$ cat config.mk
export PLATFORM = ihp-sg13g2
export DESIGN_NAME = reg_file_scoreboard
export DESIGN_NICKNAME = d
export VERILOG_FILES = /design/src/rtl/mips_pkg.sv /design/src/rtl/reg_scoreboard.sv /design/src/rtl/reg_file_scoreboard.sv
export SDC_FILE = /design/constraint.sdc
export NUM_CORES = 2
export LEC_CHECK = 0
export BUFFER_PORTS_ARGS = -buffer_cell sg13g2_buf_4
export CAP_MARGIN = 0
export CORE_MARGIN = 35
export CORE_UTILIZATION = 55
export CTS_CLUSTER_SIZE = 7
export DETAILED_ROUTE_END_ITERATION = 10
export PLACE_DENSITY = 0.71
export SETUP_SLACK_MARGIN = 0.5
export SKIP_LAST_GASP = 1
export SYNTH_ARGS = -nofsm -noshare
export SYNTH_HDL_FRONTEND = slang
export SYNTH_SLANG_ARGS = --single-unit
export TNS_END_PERCENT = 100
$ cat constraint.sdc
create_clock -name clk -period 55.5 [get_ports clk]
set_input_delay 11.1 -clock clk [delete_from_list [all_inputs] [get_ports clk]]
set_output_delay 11.1 -clock clk [all_outputs]
set_load 0.005 [all_outputs]
$ cat src/rtl/mips_pkg.sv
// Shared MIPS datapath constants and types.
// Used by the register file and its pending-write scoreboard.
package mips_pkg;

    localparam int DATA_WIDTH = 32;
    localparam int ADDR_WIDTH = 5;
    localparam int NUM_REGS   = 32;
    localparam int PEND_WIDTH = 2;

    typedef logic [ADDR_WIDTH-1:0] reg_addr_t;
    typedef logic [DATA_WIDTH-1:0] word_t;

    localparam reg_addr_t REG_ZERO = '0;

endpackage

$ cat src/rtl/reg_scoreboard.sv
// Per-register pending-write counters and RAW hazard detection.
// Option: WB_BYPASS_EN lets the last retiring writer clear its stall early.
module reg_scoreboard #(
    parameter int NUM_REGS   = 32,
    parameter int ADDR_WIDTH = 5,
    parameter int PEND_WIDTH = 2
) (
    input  logic                  clk,
    input  logic                  reset,
    input  logic                  wb_reg_write,
    input  logic [ADDR_WIDTH-1:0] wb_dest,
    input  logic                  issue_valid,
    input  logic                  issue_writes,
    input  logic [ADDR_WIDTH-1:0] issue_dest,
    input  logic                  flush,
    input  logic [ADDR_WIDTH-1:0] rs_addr,
    input  logic [ADDR_WIDTH-1:0] rt_addr,
    output logic                  hazard_stall,
    output logic                  pend_overflow
);
    import mips_pkg::*;

    localparam logic [PEND_WIDTH-1:0] PEND_MAX = '1;
    localparam logic [PEND_WIDTH-1:0] PEND_ONE = PEND_WIDTH'(1);
    localparam logic [ADDR_WIDTH-1:0] ZERO_IDX = ADDR_WIDTH'(REG_ZERO);

    logic [PEND_WIDTH-1:0] pend      [NUM_REGS];
    logic [PEND_WIDTH-1:0] pend_next [NUM_REGS];
    logic [NUM_REGS-1:0]   inc_vec;
    logic [NUM_REGS-1:0]   dec_vec;
    logic                  retire;
    logic                  issue_ok;
    logic                  same_reg;

    function automatic logic src_busy(input logic [ADDR_WIDTH-1:0] r);
        logic busy;
        busy = (r != ZERO_IDX) && (pend[r] != '0);
`ifdef WB_BYPASS_EN
        if (retire && wb_dest == r && pend[r] == PEND_ONE)
            busy = 1'b0;
`endif
        return busy;
    endfunction

    // Stall decode when either source still has a writer in flight
    always_comb begin
        hazard_stall = issue_valid && (src_busy(rs_addr) || src_busy(rt_addr));
    end

    // Qualify issue and retire events into one-hot per-register strobes
    always_comb begin
        retire   = wb_reg_write && (wb_dest != ZERO_IDX);
        issue_ok = issue_valid && issue_writes && !hazard_stall
                   && (issue_dest != ZERO_IDX) && !flush;
        same_reg = retire && (wb_dest == issue_dest);
        inc_vec  = issue_ok ? (NUM_REGS'(1) << issue_dest) : '0;
        dec_vec  = retire ? (NUM_REGS'(1) << wb_dest) : '0;
    end

    // Next counter values: flush clears, simultaneous inc/dec cancels
    always_comb begin
        for (int r = 0; r < NUM_REGS; r++) begin
            pend_next[r] = pend[r];
            if (flush)
                pend_next[r] = '0;
            else if (inc_vec[r] && !dec_vec[r] && pend[r] != PEND_MAX)
                pend_next[r] = pend[r] + PEND_ONE;
            else if (dec_vec[r] && !inc_vec[r] && pend[r] != '0)
                pend_next[r] = pend[r] - PEND_ONE;
        end
    end

    // Counter state and sticky overflow flag
    always_ff @(posedge clk or posedge reset) begin
        if (reset) begin
            for (int r = 0; r < NUM_REGS; r++)
                pend[r] <= '0;
            pend_overflow <= 1'b0;
        end else begin
            pend <= pend_next;
            if (issue_ok && !same_reg && pend[issue_dest] == PEND_MAX)
                pend_overflow <= 1'b1;
        end
    end

endmodule

$ cat src/rtl/reg_file_scoreboard.sv
// Architectural register file with a RAW-hazard scoreboard.
// Option: WB_BYPASS_EN enables write-through reads of the retiring value.
module reg_file_scoreboard #(
    parameter int DATA_WIDTH = 32,
    parameter int NUM_REGS   = 32,
    parameter int ADDR_WIDTH = 5,
    parameter int PEND_WIDTH = 2
) (
    input  logic                  clk,
    input  logic                  reset,
    input  logic                  wb_reg_write,
    input  logic [ADDR_WIDTH-1:0] wb_dest,
    input  logic [DATA_WIDTH-1:0] wb_data,
    input  logic [ADDR_WIDTH-1:0] id_rs_addr,
    input  logic [ADDR_WIDTH-1:0] id_rt_addr,
    output logic [DATA_WIDTH-1:0] id_rs_data,
    output logic [DATA_WIDTH-1:0] id_rt_data,
    input  logic                  issue_valid,
    input  logic                  issue_writes,
    input  logic [ADDR_WIDTH-1:0] issue_dest,
    input  logic                  flush,
    output logic                  hazard_stall,
    output logic                  pend_overflow
);
    import mips_pkg::*;

    localparam logic [ADDR_WIDTH-1:0] ZERO_IDX = ADDR_WIDTH'(REG_ZERO);

    logic [DATA_WIDTH-1:0] regs [NUM_REGS];
    logic                  retire;

    assign retire = wb_reg_write && (wb_dest != ZERO_IDX);

    // Register array; register 0 is never written
    always_ff @(posedge clk or posedge reset) begin
        if (reset) begin
            for (int r = 0; r < NUM_REGS; r++)
                regs[r] <= '0;
        end else if (retire) begin
            regs[wb_dest] <= wb_data;
        end
    end

    // Combinational read ports with optional write-through
    always_comb begin
        id_rs_data = (id_rs_addr == ZERO_IDX) ? '0 : regs[id_rs_addr];
        id_rt_data = (id_rt_addr == ZERO_IDX) ? '0 : regs[id_rt_addr];
`ifdef WB_BYPASS_EN
        if (!reset && retire && wb_dest == id_rs_addr)
            id_rs_data = wb_data;
        if (!reset && retire && wb_dest == id_rt_addr)
            id_rt_data = wb_data;
`endif
    end

    reg_scoreboard #(
        .NUM_REGS   (NUM_REGS),
        .ADDR_WIDTH (ADDR_WIDTH),
        .PEND_WIDTH (PEND_WIDTH)
    ) u_sb (
        .clk           (clk),
        .reset         (reset),
        .wb_reg_write  (wb_reg_write),
        .wb_dest       (wb_dest),
        .issue_valid   (issue_valid),
        .issue_writes  (issue_writes),
        .issue_dest    (issue_dest),
        .flush         (flush),
        .rs_addr       (id_rs_addr),
        .rt_addr       (id_rt_addr),
        .hazard_stall  (hazard_stall),
        .pend_overflow (pend_overflow)
    );

endmodule

### After elaboration in Yosys (flattened, before gate mapping)

Index checks and enable logic that the tools add are counted.

* logic and storage cells: 572
* register bits: 1089
* input bits: 58

* reduce and logical (&&, ||, !) cells: 280
* equal/unequal tests: 34
* mux-type cells: 118
* add/sub/neg operators: 64
* order comparisons: 5
* bitwise gates (word level): 4
* shifts and indexed selects: 2

Operators by type and width (count)
* bitwise mux 1024 bit: 1
* binary-select mux 32 bit (select 5 bit): 2
* two-way mux 32 bit: 9
* two-way mux 2 bit: 102
* demux 32 bit (select 5 bit): 1
* logical AND 1 bit: 140
* nonzero test 3 bit: 32
* nonzero test 2 bit: 34
* zero test 1 bit: 67
* adder 2 x 1 -> 2 bit (second input constant): 32
* inequality test 2 bit (second input constant): 32
* << shifter 1 x 5 -> 32 bit (first input constant): 2
* subtractor 2 x 1 -> 2 bit (second input constant): 32
* binary-select mux 2 bit (select 5 bit): 3
* greater-or-equal comparator 6 bit (second input constant): 4
* NOT 5 -> 6 bit: 4
* nonzero test 5 bit: 4
* zero test 5 bit: 2
* < comparator 6 x 1 -> 1 bit (second input constant): 1
* equality test 5 bit: 1
* equality test 2 bit (second input constant): 1
* logical OR 1 bit: 1

### Depth between registers and ports, before layout

* depth in word-level cells: 19
* mapped depth: 14
* mapped depth without buffers: 9

### Hierarchy

A second synthesis with hierarchy kept.

* cell total of the unflattened synthesis: 4489
* area total of the unflattened synthesis: 111644.2 µm²

Modules (own cells, without submodules)
* reg_file_scoreboard: instances 1, area an instance 100397.1 µm², seq. area each 48596.9 µm², cells each 3635
* reg_scoreboard: instances 1, area an instance 11247.0 µm², seq. area each 3184.3 µm², cells each 854

### Worst setup path after synthesis

No wires, ideal clock.

* path kind: input-to-output
* from: input id_rt_addr[0]
* to: output id_rt_data[31]
* arrival time: 12357 ps
* stages on the path: 9
* required time: 44400 ps
* buffers on the path: 6
* slack: 32043 ps
* path through: buf_8 buf_8 buf_2 buf_4 buf_2 buf_2 mux4_1 mux4_1 mux2_1

* word-level cells in the longest chain between the ends: 5
* elaborated cells on any way between the ends: 6
* those cells by class: mux: 4; bitwise: 1; reduce/logical: 1

Ends and longest elaborated chain
* start: declaration: line reg_file_scoreboard.sv:15 `input logic [ADDR_WIDTH-1:0] id_rt_addr,`
* NOT 5 -> 6 bit (not written as such): line reg_file_scoreboard.sv:47 `id_rt_data = (id_rt_addr == ZERO_IDX) ? '0 : regs[id_rt_addr];`
* binary-select mux 32 bit (select 5 bit): line reg_file_scoreboard.sv:47
* two-way mux 32 bit (not written as such) (2 in a row): line reg_file_scoreboard.sv:47
* two-way mux 32 bit *: line reg_file_scoreboard.sv:47
* end: declaration: line reg_file_scoreboard.sv:17 `output logic [DATA_WIDTH-1:0] id_rt_data,`

Mark *: on every way between the ends. The rest lies on a longest branch, timed or not. The select of a mux whose other input is x is not followed.

### Worst setup path in the final report

* from: input id_rs_addr[2]
* to: output id_rs_data[13]

* word-level cells in the longest chain between the ends: 5
* elaborated cells on any way between the ends: 6
* those cells by class: mux: 4; bitwise: 1; reduce/logical: 1

Ends and longest elaborated chain
* start: declaration: line reg_file_scoreboard.sv:14 `input logic [ADDR_WIDTH-1:0] id_rs_addr,`
* NOT 5 -> 6 bit (not written as such): line reg_file_scoreboard.sv:46 `id_rs_data = (id_rs_addr == ZERO_IDX) ? '0 : regs[id_rs_addr];`
* binary-select mux 32 bit (select 5 bit): line reg_file_scoreboard.sv:46
* two-way mux 32 bit (not written as such) (2 in a row): line reg_file_scoreboard.sv:46
* two-way mux 32 bit *: line reg_file_scoreboard.sv:46
* end: declaration: line reg_file_scoreboard.sv:16 `output logic [DATA_WIDTH-1:0] id_rs_data,`

Marked as above.

==> metrics.yaml <==
worst_setup_path:
  ff2ff_path_depth: 11
  start_kind: "primary input"
  crit_chain: "buf_4 -> buf_1 -> buf_1 -> buf_1 -> buf_1 -> buf_1 -> buf_1 -> buf_1 -> mux4_1 -> mux4_1 -> mux2_1 -> buf_4"
  worst_ep_required_time_ns: 44.40
  crit_fanout: 8
  path_class: "primary input to primary output"
  slowest_delay_ns: 0.32
  crit_path_frequent_cell: "buf_1"
  crit_path_end_kind: "primary output"
  cp_data_arrival_time_ns: 13.94
  cpMaxStageDelayCell: "buf_1"
detailed_routing:
  wl_metal2_um: 119000
  wl_per_cell_um: 51.2
  wl_metal3_um: 113000
  vias: 38000
  route.detailed.drc: 0
  top_layer_used: "Metal5"
  ant_nets: 0
  metal4_length_um: 7300
  routed_via_density: 8.12
  finalWirelength_um: 240000
  first_pass_iters: 5
  drt_iter0_markers: 2308
sta:
  rsz0062_at_grt: "no"
  finalMaxSlewViolations: 0
  holdWs_ns: 0.287
  final.setup.tns_ns: 0
  drv_fanout: 1
  fin_crit_sh_pct: 45.1
  fmax_ghz: 0.0399
  final-hold-violation-count: 0
  fin_crit_ns: 25.04
  fin_worst_skew_ns: 0.00977
  max_slew.worst_pin.slew_ns: 1.01
  maxSlewHeadroom_pct: 59.8
  setup_viol: 0
floorplanning:
  die_w_um: 511
  initial_core_util_pct: 55.4
  die_h_um: 511
  dieArea_um2: 262000
  tapCellCount: 0
  design.core.area_um2: 193000
  io_pins: 124
  rows: 116
finish:
  drive_above_1_share_pct: 7.46
  antennaDiodeCount: 0
  finalInstanceArea_um2: 119000
  area_delta_synth_final_pct: 10.6
  fin_nets: 4729
  stdcell_count: 4678
outcome:
  violations: "max-fanout violations"
  outcome: "complete, but fails checks"
grt:
  grtUsageTotal_pct: 11.4
  gr-total-overflow: 0
  grt_pass1_vias: 40100
  grt_max_degree: 17
  grt_pass1_wl_um: 346000
  antenna_found_initial: 0
synth:
  ys_types: 38
  synthXorXnorAreaFrac_pct: 0.0677
  syn_area_per_cell_um2: 25.6
  syn-num-nets: 4247
  synthCells: 4189
  syn_area_um2: 107000
  synthMuxAreaShare_pct: 39.8
  synth-seq-cells: 1057
  synth_comb_area_leader: "multiplexers"
  synth_compound_area_share_pct: 2.34
  synth_flop_cell: "dfrbpq_1"
  synth_warnings: 1
  ys_seq_area_share_pct: 48.3
  synth-simple-area-share_pct: 4.26
pwr:
  switching_share_pct: 18.1
  leakage_nw: 5680
  power.net_switching_mw: 0.432
  comb_power_share_pct: 12.1
  internal_power_mw: 1.95
  vdd_drop_max_uv: 303
  power.clock.fraction_pct: 33.9
  powerDensity_nw_per_um2: 20.1
  seq_power_share_pct: 54.0
placement:
  port_buffers: 123
  dp_cells: 4469
  dp_hpwl_um: 177000
  globalplace.congestion: 0.483
  placed_cell_area_um2: 109000
clock_tree:
  cts_buffer_depth: 4
  clock_latency_ns: 0.42
  tritoncts: "done"
  cts.sinks: 1057
  clk_pin_slew_ns: 0.02
  cts.htree.levels: 5
  postCtsSetupRepairBufs: 0
  cts-root-buf: "buf_16"
  ctsHoldBuffers: 0
  cts_resized: 0
  numCtsBuffers: 200
hold_path:
  holdCritPathClass: "flip-flop to flip-flop"
  min_path_cells: 1
run:
  drv_cap: 0
## logic make-up (layout without fill, tap and decap cells)
| kind of cell | after synthesis | in the layout |
|---|---|---|
| flip-flops | 1057 | 1057 |
| buffers and inverters | 645 | 1134 |
| XOR/XNOR | 5 | 5 |
| AND/OR/NAND/NOR | 511 | 511 |
| AO/OA/AOI/OAI | 245 | 245 |
| multiplexers | 1726 | 1726 |
## path summary, 6_finish.rpt
path                       slack (ns)           from              to
hold / removal                   0.29  u_sb.pend[63]   u_sb.pend[63]
setup reg to reg                53.33  u_sb.pend[36]   u_sb.pend[49]
max in group asynchronous       41.93          reset        regs[87]
setup / recovery                30.46  id_rs_addr[2]  id_rs_data[13]
min in group asynchronous       11.01          reset       regs[546]
hold reg to reg                  0.29  u_sb.pend[63]   u_sb.pend[63]
## cells in the final DEF, fill, tap and decap left out, types with 71 or more instances in the layout
master	Yosys	layout
a21oi_1	80	80
buf_1	334	727
buf_16	5	209
buf_4	28	123
dfrbpq_1	1057	1057
inv_1	71	71
mux2_1	1158	1158
mux4_1	568	568
nand2_1	81	81
nor2_1	86	86
## critical path, delay by kind of cell
kind	cells	cell delay, ns
buffers and inverters	9	2.19
multiplexers	3	0.64
## power by group through the flow
stage	Combinational, mW	Clock (mW)	Sequential [mW]
final	0.290	0.808	1.29
after floorplan	0.226	0	1.34
after CTS	0.290	0.800	1.29
after global placement	0.284	0	1.29
after global routing	0.309	0.830	1.30
after detailed placement	0.288	0	1.29
## Yosys cell counts (all sizes together) (11+ instances only)
cell type | n | area [um2]
buf | 570 | 5190
and2 | 30 | 276
dfrbpq | 1057 | 51800
mux2 | 1158 | 21000
a21oi | 81 | 740
mux4 | 568 | 21600
inv | 75 | 426
nor4 | 11 | 120
a22oi | 67 | 727
nand2b | 36 | 327
a221oi | 24 | 348
nor2b | 53 | 484
nand2 | 81 | 588
nor3 | 59 | 550
nand4 | 16 | 174
nor2 | 93 | 700
o21ai | 66 | 599
nand3 | 68 | 617
or2 | 29 | 263
## per-stage QoR
step	power [mW]	util (%)	worst slack, ns
after floorplan	1.56	-	26.50
after global placement	1.57	56.4	30.52
after detailed placement	1.58	56.4	30.47
after CTS	2.38	61.3	30.46
after global routing	2.44	61.3	30.31
final	2.38	61.3	30.46
## state kept, by name (all words and copies together), names as in the netlist
signal	flops
regs	992
u_sb.pend_overflow	1
u_sb.pend	64
## metal layers
metal   up-vias  GRT usage (%)
Metal1    18200              -
Metal2    18900           26.5
Metal3      917           19.5
Metal4       19          0.308
Metal5        -              0
## layout make-up
| cell class | count | area (um2) |
|---|---|---|
| clock buffer | 209 | 9480 |
| fill | 8573 | 74900 |
| inverter | 75 | 426 |
| multi-input combinational | 2487 | 49800 |
| sequential | 1057 | 51800 |
| timing repair buffer | 850 | 7060 |
(Power assumes the default switching activity.)
